File: config.mk
export PLATFORM = asap7
export DESIGN_NAME = tree_sum_accumulator_flat
export DESIGN_NICKNAME = d
export VERILOG_FILES = /design/src/rtl/tree_sum_accumulator_if.sv /design/src/rtl/tree_sum_accumulator.sv /design/src/flat_wrapper.sv
export SDC_FILE = /design/constraint.sdc
export NUM_CORES = 1
export LEC_CHECK = 0
export ABC_CLOCK_PERIOD_IN_PS = 335
export BUFFER_PORTS_ARGS = -buffer_cell BUFx2_ASAP7_75t_R
export CORE_MARGIN = 1
export CORE_UTILIZATION = 55
export CORNER = BC
export DETAILED_ROUTE_END_ITERATION = 12
export PLACE_DENSITY = 0.78
export SLEW_MARGIN = 40
export SYNTH_ARGS = -nofsm -noshare
export SYNTH_HDL_FRONTEND = slang
export SYNTH_SLANG_ARGS = --single-unit
File: constraint.sdc
# times in ps, capacitances in fF
create_clock -name clk_i -period 335 [get_ports clk_i]
set_input_delay 16.75 -clock clk_i [delete_from_list [all_inputs] [get_ports clk_i]]
set_output_delay 16.75 -clock clk_i [all_outputs]
set_load 5 [all_outputs]
File: src/rtl/tree_sum_accumulator_if.sv
// ----------------------------------------------------------------------------
// tree_sum_accumulator_if
// Bundles the data-path and handshake signals of tree_sum_accumulator.
//   slave  : view used by the accumulator itself
//   master : view used by whoever drives beats and takes results
// Signals:
//   clear_i        synchronous abort of partial group and held result
//   k_i            beats per group, sampled on the first beat of a group
//   signed_i       1: signed arithmetic, 0: unsigned arithmetic
//   in_valid_i / in_ready_o / in_data_i       beat handshake and tree sum
//   out_valid_o / out_ready_i / out_data_o    result handshake and sum
//   out_overflow_o sticky overflow of the presented group
//   busy_o         accumulator is not idle
// ----------------------------------------------------------------------------
interface tree_sum_accumulator_if #(
    parameter int IN_W  = 32,
    parameter int ACC_W = 32,
    parameter int MAX_K = 256
);
    localparam int KW = $clog2(MAX_K + 1);

    logic              clear_i;
    logic [KW-1:0]     k_i;
    logic              signed_i;
    logic              in_valid_i;
    logic              in_ready_o;
    logic [IN_W-1:0]   in_data_i;
    logic              out_valid_o;
    logic              out_ready_i;
    logic [ACC_W-1:0]  out_data_o;
    logic              out_overflow_o;
    logic              busy_o;

    modport slave (
        input  clear_i, k_i, signed_i, in_valid_i, in_data_i, out_ready_i,
        output in_ready_o, out_valid_o, out_data_o, out_overflow_o, busy_o
    );

    modport master (
        output clear_i, k_i, signed_i, in_valid_i, in_data_i, out_ready_i,
        input  in_ready_o, out_valid_o, out_data_o, out_overflow_o, busy_o
    );
endinterface

File: src/rtl/tree_sum_accumulator.sv
// ----------------------------------------------------------------------------
// tree_sum_accumulator
// Consumer end of the binary tree adder. Accepts one reduced tree sum per
// beat and accumulates k beats into one result, which is then offered on a
// valid/ready output together with a sticky overflow flag. A result transfer
// and the first beat of the next group may happen in the same cycle, so the
// input sustains one beat per cycle across group boundaries.
// Ports:
//   clk_i   clock, all state on rising edge
//   rst_ni  asynchronous active-low reset
//   bus     tree_sum_accumulator_if.slave (handshakes, data, control, status)
// ----------------------------------------------------------------------------
module tree_sum_accumulator #(
    parameter int IN_W  = 32,
    parameter int ACC_W = 32,
    parameter int MAX_K = 256,
    localparam int KW   = $clog2(MAX_K + 1)
) (
    input  logic                    clk_i,
    input  logic                    rst_ni,
    tree_sum_accumulator_if.slave   bus
);

    // A tree sum wider than the accumulator cannot be represented.
    if (IN_W > ACC_W) begin : g_width_check
        $fatal(1, "tree_sum_accumulator: IN_W must not exceed ACC_W");
    end

    typedef enum logic [1:0] {
        S_IDLE  = 2'd0,
        S_ACCUM = 2'd1,
        S_HOLD  = 2'd2
    } state_t;

    localparam logic [KW-1:0] K_ONE = {{(KW-1){1'b0}}, 1'b1};

    // Widen an input beat to accumulator width.
    function automatic logic [ACC_W-1:0] ext_in(input logic [IN_W-1:0] x,
                                                input logic            sgn);
        logic [ACC_W-1:0] r;
        if (sgn) begin
            r = ACC_W'($signed(x));
        end else begin
            r = ACC_W'(x);
        end
        return r;
    endfunction

    // Modulo-2^ACC_W add; MSB of the result is the overflow of this step
    // (signed: operands agree in sign but the sum does not; unsigned: carry).
    function automatic logic [ACC_W:0] add_ovf(input logic [ACC_W-1:0] a,
                                               input logic [ACC_W-1:0] b,
                                               input logic             sgn);
        logic [ACC_W:0] wide;
        logic           ovf;
        wide = {1'b0, a} + {1'b0, b};
        if (sgn) begin
            ovf = (a[ACC_W-1] == b[ACC_W-1]) && (wide[ACC_W-1] != a[ACC_W-1]);
        end else begin
            ovf = wide[ACC_W];
        end
        return {ovf, wide[ACC_W-1:0]};
    endfunction

    state_t           state_r, state_n;
    logic [ACC_W-1:0] acc_r, acc_n;
    logic [KW-1:0]    cnt_r, cnt_n;
    logic [KW-1:0]    k_r, k_n;
    logic             ovf_r, ovf_n;
    logic             sgn_r, sgn_n;

    logic             in_ready_s;
    logic             beat_s;
    logic             xfer_s;
    logic             start_s;
    logic [KW-1:0]    k_eff_s;
    logic [ACC_W:0]   sum_s;

    // Next-state, datapath update and input-ready decode.
    always_comb begin
        state_n    = state_r;
        acc_n      = acc_r;
        cnt_n      = cnt_r;
        k_n        = k_r;
        ovf_n      = ovf_r;
        sgn_n      = sgn_r;
        in_ready_s = 1'b0;

        case (state_r)
            S_IDLE:  in_ready_s = 1'b1;
            S_ACCUM: in_ready_s = 1'b1;
            // Only accept a new beat when the held result leaves this cycle.
            S_HOLD:  in_ready_s = bus.out_ready_i;
            default: in_ready_s = 1'b0;
        endcase

        if (bus.clear_i) begin
            in_ready_s = 1'b0;
        end else begin
            in_ready_s = in_ready_s;
        end

        beat_s  = bus.in_valid_i & in_ready_s;
        xfer_s  = (state_r == S_HOLD) & bus.out_ready_i & ~bus.clear_i;
        start_s = beat_s & ((state_r == S_IDLE) | xfer_s);
        k_eff_s = (bus.k_i == {KW{1'b0}}) ? K_ONE : bus.k_i;
        sum_s   = add_ovf(acc_r, ext_in(bus.in_data_i, sgn_r), sgn_r);

        if (bus.clear_i) begin
            state_n = S_IDLE;
            acc_n   = {ACC_W{1'b0}};
            cnt_n   = {KW{1'b0}};
            ovf_n   = 1'b0;
        end else if (start_s) begin
            k_n     = k_eff_s;
            sgn_n   = bus.signed_i;
            acc_n   = ext_in(bus.in_data_i, bus.signed_i);
            cnt_n   = K_ONE;
            ovf_n   = 1'b0;
            state_n = (k_eff_s == K_ONE) ? S_HOLD : S_ACCUM;
        end else if ((state_r == S_ACCUM) && beat_s) begin
            acc_n   = sum_s[ACC_W-1:0];
            cnt_n   = cnt_r + K_ONE;
            ovf_n   = ovf_r | sum_s[ACC_W];
            state_n = (cnt_n == k_r) ? S_HOLD : S_ACCUM;
        end else if (xfer_s) begin
            state_n = S_IDLE;
        end else begin
            state_n = state_r;
        end
    end

    // State and datapath registers.
    always_ff @(posedge clk_i or negedge rst_ni) begin
        if (!rst_ni) begin
            state_r <= S_IDLE;
            acc_r   <= {ACC_W{1'b0}};
            cnt_r   <= {KW{1'b0}};
            k_r     <= K_ONE;
            ovf_r   <= 1'b0;
            sgn_r   <= 1'b0;
        end else begin
            state_r <= state_n;
            acc_r   <= acc_n;
            cnt_r   <= cnt_n;
            k_r     <= k_n;
            ovf_r   <= ovf_n;
            sgn_r   <= sgn_n;
        end
    end

    // Result and status come straight from registers; acc/ovf only change
    // on a beat or clear, so they stay stable while a result is held.
    assign bus.out_valid_o    = (state_r == S_HOLD);
    assign bus.out_data_o     = acc_r;
    assign bus.out_overflow_o = ovf_r;
    assign bus.busy_o         = (state_r != S_IDLE);
    assign bus.in_ready_o     = in_ready_s;

endmodule
File: src/flat_wrapper.sv
// flat-port wrapper written by rule: the top's interface ports become plain ports
module tree_sum_accumulator_flat 
#(
    parameter int IN_W  = 32,
    parameter int ACC_W = 32,
    parameter int MAX_K = 256,
    localparam int KW   = $clog2(MAX_K + 1)
)
  (clk_i, rst_ni, bus_clear_i, bus_k_i, bus_signed_i, bus_in_valid_i, bus_in_data_i, bus_out_ready_i, bus_in_ready_o, bus_out_valid_o, bus_out_data_o, bus_out_overflow_o, bus_busy_o);
  tree_sum_accumulator_if #(.IN_W(IN_W), .ACC_W(ACC_W), .MAX_K(MAX_K)) bus_i ();
  input  logic clk_i;
  input  logic rst_ni;
  input wire logic [$bits(bus_i.clear_i)-1:0] bus_clear_i;
  input wire logic [$bits(bus_i.k_i)-1:0] bus_k_i;
  input wire logic [$bits(bus_i.signed_i)-1:0] bus_signed_i;
  input wire logic [$bits(bus_i.in_valid_i)-1:0] bus_in_valid_i;
  input wire logic [$bits(bus_i.in_data_i)-1:0] bus_in_data_i;
  input wire logic [$bits(bus_i.out_ready_i)-1:0] bus_out_ready_i;
  output wire logic [$bits(bus_i.in_ready_o)-1:0] bus_in_ready_o;
  output wire logic [$bits(bus_i.out_valid_o)-1:0] bus_out_valid_o;
  output wire logic [$bits(bus_i.out_data_o)-1:0] bus_out_data_o;
  output wire logic [$bits(bus_i.out_overflow_o)-1:0] bus_out_overflow_o;
  output wire logic [$bits(bus_i.busy_o)-1:0] bus_busy_o;
  assign bus_i.clear_i = bus_clear_i;
  assign bus_i.k_i = bus_k_i;
  assign bus_i.signed_i = bus_signed_i;
  assign bus_i.in_valid_i = bus_in_valid_i;
  assign bus_i.in_data_i = bus_in_data_i;
  assign bus_i.out_ready_i = bus_out_ready_i;
  assign bus_in_ready_o = bus_i.in_ready_o;
  assign bus_out_valid_o = bus_i.out_valid_o;
  assign bus_out_data_o = bus_i.out_data_o;
  assign bus_out_overflow_o = bus_i.out_overflow_o;
  assign bus_busy_o = bus_i.busy_o;
  tree_sum_accumulator #(.IN_W(IN_W), .ACC_W(ACC_W), .MAX_K(MAX_K)) u_core (.clk_i(clk_i), .rst_ni(rst_ni), .bus(bus_i));
endmodule
==> results of run 1 <==
[worst paths after layout]
check / endpoint / slack [ps] / depth (start not counted)
max in group asynchronous: u_core.k_r[0] / 295 / 4
min in group asynchronous: u_core.k_r[2] / 8 / 4
worst min-delay path: u_core.bus.out_data_o[11] / 2 / 3
worst max register to register: u_core.bus.out_overflow_o / 16 / 14
worst min register to register: u_core.cnt_r[8] / 42 / 1
worst max-delay path: u_core.bus.out_overflow_o / 16 / 14
[routing by layer]
metal / wire length [µm] / global-route usage [%] / vias to the layer above
M4: 217 / 2.48 / 56
M5: 50 / 2.31 / 2
M6: 0 / 0 / 0
M7: 0 / 0 / -
M2: 654 / 25.6 / 3801
M1: - / - / 2551
M3: 967 / 25.0 / 473
[power by group through the flow]
stage / Sequential (W) / Clock, W / Combinational [W]
4_1_cts: 0.000316 / 0.000135 / 0.000850
3_5_place_dp: 0.000321 / 0 / 0.000838
6_report: 0.000316 / 0.000132 / 0.000858
3_3_place_gp: 0.000320 / 0 / 0.000830
5_1_grt: 0.000319 / 0.000142 / 0.000886
2_1_floorplan: 0.000311 / 0 / 0.000728
[per-stage QoR]
stage | cells | utilization, %
final | 891 | 65.5
after global placement | 847 | 63.1
after CTS | 888 | 65.3
after global routing | 891 | 65.5
after floorplan | 697 | -
after detailed placement | 847 | 63.1
[worst reg2reg max path, stage by stage, from the launching register on]
cell and delay (ps):
DFFASRHQNx1 49, INVx1 16, AND2x2 18, FAx1 18, INVx1 13, MAJx2 22, AO211x2 24, NAND2x2 8
OAI21x1 18, BUFx3 21, AO21x1 15, AO21x1 22, AND5x1 32, OR3x1 12, AO32x1 17
[state kept, by name (all words and copies together) (netlist names)]
name                       count
u_core.bus.out_data_o         32
u_core.state_r                 2
u_core.bus.out_overflow_o      1
u_core.cnt_r                   9
u_core.sgn_r                   1
u_core.k_r                     9
[cells by family (layout without fill, tap and decap cells)]
| logic type | after synthesis | in the layout | share of synthesized area, % |
|---|---|---|---|
| simple gates | 216 | 216 | 24.2 |
| compound gates | 203 | 203 | 29.1 |
| buf+inv | 92 | 198 | 6.35 |
| xor+xnor | 66 | 66 | 13.1 |
| flops | 54 | 54 | 25.2 |
| fa+ha+maj | 12 | 12 | 2.03 |
| other cells | 1 | 54 | 0.0538 |
[cells in the mapped netlist (all sizes together), types with 2 or more instances]
cell type / count
INV: 66
AND2: 63
XNOR2: 63
AO21: 55
DFFASRHQN: 54
NAND2: 39
AND3: 32
AO32: 31
OR3: 28
BUF: 26
OA21: 25
OA211: 24
NOR2: 20
AO22: 16
OR2: 14
OAI21: 12
AO221: 11
MAJ: 11
AND4: 10
AOI211: 10
AOI21: 5
OAI22: 4
NAND3: 3
OA22: 3
OR4: 3
XOR2: 3
AOI22: 2
OR5: 2
[layout by cell type (no fill, tap or decap), types with 2 or more instances in the layout]
cell	instances
AO22x1	15
AOI22x1	2
OR2x2	14
OR5x1	2
XNOR2x2	57
NOR2x1	20
AND2x2	61
NAND3x1	3
AO221x1	11
DFFASRHQNx1	54
OR3x1	27
AND3x1	32
OA22x2	3
OA21x2	25
OA211x2	24
OAI22x1	4
BUFx2	116
INVx2	16
MAJx2	11
OAI21x1	12
INVx1	50
AOI21x1	5
AND2x4	2
XOR2x2	3
BUFx3	8
OR4x1	3
NAND2x1	38
INVx5	2
BUFx4	5
AOI211x1	10
AO21x2	4
AO32x1	31
XNOR2x1	6
AND4x1	10
AO21x1	51
TIEHIx1	54
[final cells by class]
type / instances / area [µm²]
multi-input combinational: 497 / 55.6
fill: 770 / 49.6
sequential: 54 / 20.5
timing repair buffer: 124 / 9.16
inverter: 66 / 3.12
tap: 88 / 2.57
tie: 54 / 2.36
clock buffer: 5 / 0.510
clock inverter: 3 / 0.277
[timing repair]
item / in CTS / in global routing
hold endpoints to repair: 39 / 1
setup endpoints to repair: 0 / 1
setup buffers: 0 / 2
gates resized for setup: 0 / 0
hold buffers: 33 / 1
==> flow_summary.toml, run 1 <==
[status]
run_status = "complete, no violations"

[sta]
rsz0062_at_grt = "false"
fmax_mhz = 3130
setup_ws_ps = 15.9
hold_slack_ps = 2.03
setup-tns-final_ps = 0
skew_ps = 4.06
period_share_pct = 95.3
maxSlewHeadroom_pct = 70.1
period_minus_slack_ps = 319
final_max_slew_viol_count = 0
finalHoldViolCount = 0
setup_viol = 0
tightest_slew_ps = 95.7

[die]
std_cell_rows = 44
core-area_um2 = 144
die_h_um = 14.2
die_x_um = 14.2
dieArea_um2 = 200
io-pin-count = 83
start_util_pct = 56.6

[worst_setup_path]
crit_start = "u_core.bus.out_data_o[0]"
start_kind = "flop"
cp_max_fo = 5
crit_path_top_delay_cell = "DFFASRHQNx1"
cpPeakStageDelay_ps = 49
cp_cell_sequence = "INVx1, AND2x2, FAx1, INVx1, MAJx2, AO211x2, NAND2x2, OAI21x1, BUFx3, AO21x1, AO21x1, AND5x1, OR3x1, AO32x1"
critical_path_required_ps = 368
path_buf_inv = 3
crit_path_end_kind = "flop"
path_class = "flop to flop"
critPathArrivalTime_ps = 353
cp_top_family = "compound AO/OA/AOI/OAI gates"
r2r_start = "u_core.bus.out_data_o[0]"

[final_layout]
final_nets = 850
n_antenna_cell = 0
drive_above_1_share_pct = 44.7
area_growth_pct = 15.7
postLayoutCellArea_um2 = 94.1

[power]
switching_share_pct = 43.8
seqPwrFrac_pct = 24.2
power_density_nw_per_um2 = 13900
p_leak_nw = 56.4
pwr-share-clk_pct = 10.1
internal_power_w = 0.000735
finalPower_w = 0.00131
combPwrFrac_pct = 65.7
power_switching_w = 0.000572
vdd_drop_max_mv = 3.58

[grt]
grt_pass1_wl_um = 2970
grt_remaining_overflow = 0
grt_max_degree = 38
grt.total_usage_pct = 11.5
first_global_vias = 6271

[synthesis]
synth-seq-area-share_pct = 25.2
synth_cell_types = 46
synth_area_per_cell_um2 = 0.126
synth_area_leaders = "DFFASRHQNx1 25%, XNOR2x2 11%, AND2x2 6.6%"
netlist_instances = 644
ys_seq_elements = 54
synth_warnings = 1
syn_area_um2 = 81.3
yosys.area.top_type = "DFFASRHQNx1"
synth_ff_type = "DFFASRHQNx1"
synth_top_area_share_pct = 25.2
synth-async-reset-ratio_pct = 100

[clock_network]
ctsHtreeMaxLevel = 2
path_clk_slew_ps = 23
cts_made_buffers = 5
tritoncts = "built"
clock-sinks = 54
clockBufferDepth = 2
root_buffer = "BUFx4"
clk_latency_ps = 48

[drt]
routed-via-count = 6883
drt-initial-drc-count = 155
wl_um = 1890
wl_per_cell_um = 2.12
vias_per_cell = 7.73
dr.pass1.iters = 4
drc = 0
postRouteAntennaNets = 0

[min_path]
hold_start = "bus_in_data_i[11]"
hp-class = "input pin to flop"

[placed_design]
dpl.hpwl_um = 1390
dpl_cell_area_um2 = 90.7
port_buffers = 82
gp_congestion = 0.572
preCtsSetupSlack_ps = 13.4

[run]
max_cap_viol_count = 0
No activity file was read; power rests on OpenSTA's default activity.
==> run 2, diff against run 1 <==
Settings changed: CELL_PAD_IN_SITES_DETAIL_PLACEMENT set to 1, CELL_PAD_IN_SITES_GLOBAL_PLACEMENT set to 2, CORE_UTILIZATION 55 to 39, PLACE_DENSITY 0.78 to unset, PLACE_DENSITY_LB_ADDON set to 0.1.
==> run 2 against run 1 <==
  * Clock skew down 0.15 ps
  * Non-clock buffer count unchanged
  * Critical path type unchanged
  * Utilization is 19 points lower
  * Critical path depth stayed put
  * Critical endpoint unchanged
  * Final cell count increased by 1.9%
  * Combinational power is essentially flat
  * Largest power group unchanged
  * Design area is 0.46% higher
==> flow_summary.toml, run 2 (synthesized netlist as in run 1, its figures left out) <==
[power]
seqPwrFrac_pct = 24.2
pwr-share-clk_pct = 9.9
power_switching_w = 0.000574
combPwrFrac_pct = 66.0
internal_power_w = 0.000732
power_density_nw_per_um2 = 13800
p_leak_nw = 56.5
vdd_drop_max_mv = 2.94
switching_share_pct = 44.0

[drt]
postRouteAntennaNets = 0
dr.pass1.iters = 4
routed-via-count = 6736
drc = 0
wl_um = 2160
drt-m2-wl_um = 865
route.m4.wl_um = 115
wl_per_cell_um = 2.38
wl_m3_um = 1120
drt-initial-drc-count = 148
vias_per_cell = 7.42

[die]
std_cell_rows = 53
start_util_pct = 39.6
core-area_um2 = 206
io-pin-count = 83
dieArea_um2 = 270
die_h_um = 16.4
die_x_um = 16.4

[final_layout]
largest_reg_flops = 32
postLayoutCellArea_um2 = 94.5
area_growth_pct = 16.3
layout_common_cells = "115 x BUFx2, 61 x AND2x2, 57 x XNOR2x2"
fillers = 1427
final_nets = 850
n_antenna_cell = 0
final_common_cell = "BUFx2"
drive_above_1_share_pct = 44.6

[clock_network]
cts_made_buffers = 5
clk_latency_ps = 47
cts_resized = 0
path_clk_slew_ps = 24
tritoncts = "built"
root_buffer = "BUFx4"
clockBufferDepth = 2
ctsHtreeMaxLevel = 2
clock-sinks = 54

[placed_design]
gp_congestion = 0.586
dpl.hpwl_um = 1620
port_buffers = 82
dpl_cell_area_um2 = 91.4
preCtsSetupSlack_ps = 19.8

[min_path]
hold_start = "bus_in_data_i[22]"
hold_end = "u_core.bus.out_data_o[22]"
hp-class = "input pin to flop"
hold_depth = 3

[grt]
grt_max_degree = 40
grt_pass1_wl_um = 3390
first_global_vias = 6745
grt_remaining_overflow = 0
grt.total_usage_pct = 9.82

[sta]
rsz0062_at_grt = "false"
skew_ps = 3.91
final_max_slew_viol_count = 0
setup-tns-final_ps = 0
hold_slack_ps = 2.33
setup_viol = 0
period_minus_slack_ps = 318
maxSlewHeadroom_pct = 52.2
fmax_mhz = 3150
tightest_slew_ps = 153
setup_ws_ps = 17.5
finalHoldViolCount = 0
period_share_pct = 94.8

[worst_setup_path]
critPathArrivalTime_ps = 353
path_class = "flop to flop"
r2r_cells = 14
cp_max_fo = 4
crit_path_end_kind = "flop"
start_kind = "flop"
r2r_end = "u_core.bus.out_overflow_o"
critical_path_required_ps = 370
r2r_slack_ps = 17
r2r_start = "u_core.bus.out_data_o[0]"

[run]
max_cap_viol_count = 0

[status]
run_status = "complete, no violations"
## run 2: cell count changes in the layout (fill, tap and decap cells not counted)
cell   change
BUFx2      -1
BUFx3      +1
INVx5      -1
## run 2: worst max-delay path by stage
stage	to	depth (start not counted)	from
floorplan	u_core.bus.out_data_o[24]	13	u_core.bus.out_data_o[0]
detailed placement	u_core.bus.out_overflow_o	14	u_core.bus.out_data_o[0]
CTS	u_core.bus.out_overflow_o	14	u_core.bus.out_data_o[0]
finish	u_core.bus.out_overflow_o	14	u_core.bus.out_data_o[0]
global placement	u_core.bus.out_overflow_o	14	u_core.bus.out_data_o[0]
global route	u_core.bus.out_overflow_o	14	u_core.bus.out_data_o[0]
## run 2: worst max-delay path, stage by stage, from the launching register on
cell and delay (ps):
DFFASRHQNx1 48, INVx1 14, AND2x2 18, FAx1 19
INVx1 13, MAJx2 23, AO211x2 25, NAND2x2 8
OAI21x1 19, BUFx3 20, AO21x1 14, AO21x1 22
AND5x1 32, OR3x1 13, AO32x1 17
## run 2: per-stage QoR
stage / util (%) / power [W] / instances
after floorplan: - / 0.00104 / 697
after global placement: 44.5 / 0.00117 / 868
after detailed placement: 44.5 / 0.00117 / 868
after CTS: 46.0 / 0.00131 / 908
after global routing: 46.0 / 0.00136 / 908
final: 46.0 / 0.00131 / 908
## run 2: final cells by class
cell class,instances,area (µm²),area share [%]
repair buffers,124,9.17,9.70
well taps,106,3.09,3.27
multi-input cells,497,55.6,58.9
tie cells,54,2.36,2.50
flip-flops and latches,54,20.5,21.7
inverters,66,3.12,3.30
clock buffers,5,0.510,0.540
clock inverters,2,0.175,0.185
## run 2: power groups by stage
stage	clock [W]	combinational (W)	sequential [W]
after floorplan	0	0.000728	0.000311
after global placement	0	0.000846	0.000320
after detailed placement	0	0.000852	0.000322
after CTS	0.000133	0.000864	0.000316
after global routing	0.000138	0.000898	0.000320
final	0.000129	0.000861	0.000315
## run 2: layer usage
metal | vias to the layer above | part of all wire (%) | global-route usage, %
M1 | 2550 | - | -
M7 | - | 0 | 0
M5 | 0 | 2.9 | 2.14
M2 | 3851 | 40 | 22.1
M4 | 70 | 5.3 | 1.80
M6 | 0 | 0 | 0
M3 | 265 | 52 | 21.4
## run 2: repair_timing
action                    in CTS  in global routing
setup buffers                  0                  0
hold buffers                  33                  0
hold endpoints to repair      45                  0
==> run 3, diff against run 2 <==
Settings changed: CELL_PAD_IN_SITES_DETAIL_PLACEMENT 1 to unset, CELL_PAD_IN_SITES_GLOBAL_PLACEMENT 2 to unset, CORE_UTILIZATION 39 to 55, PLACE_DENSITY set to 0.78, PLACE_DENSITY_LB_ADDON 0.1 to unset, RECOVER_POWER set to 100.
==> run 3 against run 2 <==
  * Global-route usage increased by 1.6 points
  * Fmax shrank 0.78%
  * Final cell count fell by 1.9%
  * Critical path depth did not move
  * Combinational power decreased by 1%
  * Die area shrank 26%
  * Setup slack got worse by 2.5 ps
  * Total power is 0.62% lower
==> flow_summary.toml, run 3 (synthesized netlist as in run 1, its figures left out) <==
[worst_setup_path]
critPathArrivalTime_ps = 354
crit_path_end_kind = "flop"
path_buf_inv = 3
cp_cell_sequence = "INVx1, AND2x2, FAx1, INVx1, MAJx2, AO211x2, NAND2x1, OAI21x1, BUFx3, AO21x1, AO21x1, AND5x1, OR3x1, AO32x1"
cp_max_fo = 5
path_class = "flop to flop"
r2r_start = "u_core.bus.out_data_o[0]"
cpPeakStageDelay_ps = 49
crit_path_top_delay_cell = "DFFASRHQNx1"
cp_top_family = "compound AO/OA/AOI/OAI gates"
critical_path_required_ps = 369
crit_start = "u_core.bus.out_data_o[0]"
start_kind = "flop"

[drt]
drc = 0
postRouteAntennaNets = 0
drt-initial-drc-count = 161
dr.pass1.iters = 4
wl_um = 1900
routed-via-count = 6894
wl_per_cell_um = 2.13
vias_per_cell = 7.74

[power]
pwr-share-clk_pct = 10.2
power_switching_w = 0.000567
seqPwrFrac_pct = 24.1
vdd_drop_max_mv = 3.58
power_density_nw_per_um2 = 13900
internal_power_w = 0.000731
combPwrFrac_pct = 65.7
switching_share_pct = 43.7
p_leak_nw = 55.9

[grt]
grt.busiest_layer = "M2"
grt_pass1_wl_um = 2970
gr-usage-m3_pct = 25.0
grt.total_usage_pct = 11.5
grt_max_degree = 38
use_m2_pct = 25.6
grt_remaining_overflow = 0
first_global_vias = 6271
grt_util_m4_pct = 2.48

[final_layout]
final_common_cell = "BUFx2"
fillers = 783
final_nets = 850
layout_common_cells = "121 x BUFx2, 65 x INVx1, 61 x AND2x2"
area_growth_pct = 15.2
n_antenna_cell = 0
largest_reg_flops = 32
drive_above_1_share_pct = 42.3

[sta]
setup_viol = 0
setup-tns-final_ps = 0
period_share_pct = 95.5
maxSlewHeadroom_pct = 57.3
period_minus_slack_ps = 320
final_max_slew_viol_count = 0
rsz0062_at_grt = "false"
skew_ps = 4.36
fmax_mhz = 3120
tightest_slew_ps = 137
finalHoldViolCount = 0
setup_ws_ps = 15.0

[clock_network]
clk_latency_ps = 48
cts_resized = 0
ctsHtreeMaxLevel = 2
path_clk_slew_ps = 26
root_buffer = "BUFx4"
clockBufferDepth = 2
tritoncts = "built"
clock-sinks = 54
cts_made_buffers = 5

[min_path]
hp-class = "input pin to flop"
hold_start = "bus_in_data_i[30]"

[die]
die_h_um = 14.2
die_x_um = 14.2
core-area_um2 = 144
dieArea_um2 = 200
io-pin-count = 83
start_util_pct = 56.6
std_cell_rows = 44

[placed_design]
port_buffers = 82
dpl.hpwl_um = 1390
preCtsSetupSlack_ps = 13.4
gp_congestion = 0.572

[run]
max_cap_viol_count = 0

[status]
run_status = "complete, no violations"
[run 3: cell types whose count changed in the layout (fill, tap and decap cells not counted)]
| cell | before | now |
|---|---|---|
| INVx5 | 1 | 2 |
| INVx1 | 50 | 65 |
| AO22x2 | 1 | 0 |
| BUFx3 | 9 | 3 |
| AO21x2 | 4 | 2 |
| AO21x1 | 51 | 53 |
| NAND2x2 | 1 | 0 |
| AO22x1 | 15 | 16 |
| NAND2x1 | 38 | 39 |
| INVx2 | 16 | 1 |
| BUFx2 | 115 | 121 |
[run 3: worst paths after layout]
kind / slack [ps] / cells after the start / end
worst max-delay path: 15 / 14 / u_core.bus.out_overflow_o
worst min register to register: 42 / 1 / u_core.cnt_r[8]
worst min-delay path: 2 / 3 / u_core.bus.out_data_o[30]
max in group asynchronous: 279 / 4 / u_core.bus.out_data_o[14]
worst max register to register: 15 / 14 / u_core.bus.out_overflow_o
min in group asynchronous: 8 / 4 / u_core.k_r[2]
[run 3: power groups by stage]
| stage | sequential (W) | combinational, W | clock [W] |
|---|---|---|---|
| global route | 0.000316 | 0.000881 | 0.000142 |
| global placement | 0.000320 | 0.000830 | 0 |
| CTS | 0.000316 | 0.000850 | 0.000135 |
| finish | 0.000313 | 0.000852 | 0.000133 |
| floorplan | 0.000311 | 0.000728 | 0 |
| detailed placement | 0.000321 | 0.000838 | 0 |
[run 3: per-stage QoR]
| stage | power, W | hold slack [ps] | cells | instance area (µm²) | utilization (%) |
|---|---|---|---|---|---|
| 3_3_place_gp | 0.00115 | 25.0 | 847 | 90.7 | 63.1 |
| 2_1_floorplan | 0.00104 | -9.04 | 697 | 83.6 | - |
| 5_1_grt | 0.00134 | 0.353 | 891 | 93.7 | 65.2 |
| 4_1_cts | 0.00130 | 0.104 | 888 | 93.9 | 65.3 |
| 6_report | 0.00130 | 1.69 | 891 | 93.7 | 65.2 |
| 3_5_place_dp | 0.00116 | 25.3 | 847 | 90.7 | 63.1 |
[run 3: final cells by class]
type                            count  area (µm²)  share of cell area (%)
Tie cell                           54        2.36                    2.52
Inverter                           66        2.90                    3.10
Timing Repair Buffer              124        9.08                    9.69
Clock buffer                        5       0.510                   0.545
Multi-Input combinational cell    497        55.5                    59.3
Clock inverter                      3       0.277                   0.296
Tap cell                           88        2.57                    2.74
Sequential cell                    54        20.5                    21.8
[run 3: per-layer routing]
| metal | wire length, µm | share of wire [%] | vias to the layer above |
|---|---|---|---|
| M1 | - | - | 2551 |
| M2 | 657 | 35 | 3795 |
| M3 | 967 | 51 | 491 |
| M4 | 219 | 12 | 57 |
| M5 | 53 | 2.8 | 0 |
| M6 | 0 | 0 | 0 |
| M7 | 0 | 0 | - |
[run 3: worst reg2reg max path, stage delays in order (launching register included)]
cell and delay [ps]:
DFFASRHQNx1 49, INVx1 16, AND2x2 18, FAx1 18, INVx1 13, MAJx2 22
AO211x2 22, NAND2x1 10, OAI21x1 19, BUFx3 20, AO21x1 15, AO21x1 22
AND5x1 32, OR3x1 12, AO32x1 17
[run 3: timing repair]
item | 4_1_cts | 5_1_grt
setup buffers | 0 | 2
setup endpoints to repair | 0 | 1
hold buffers | 33 | 1
hold endpoints to repair | 39 | 1
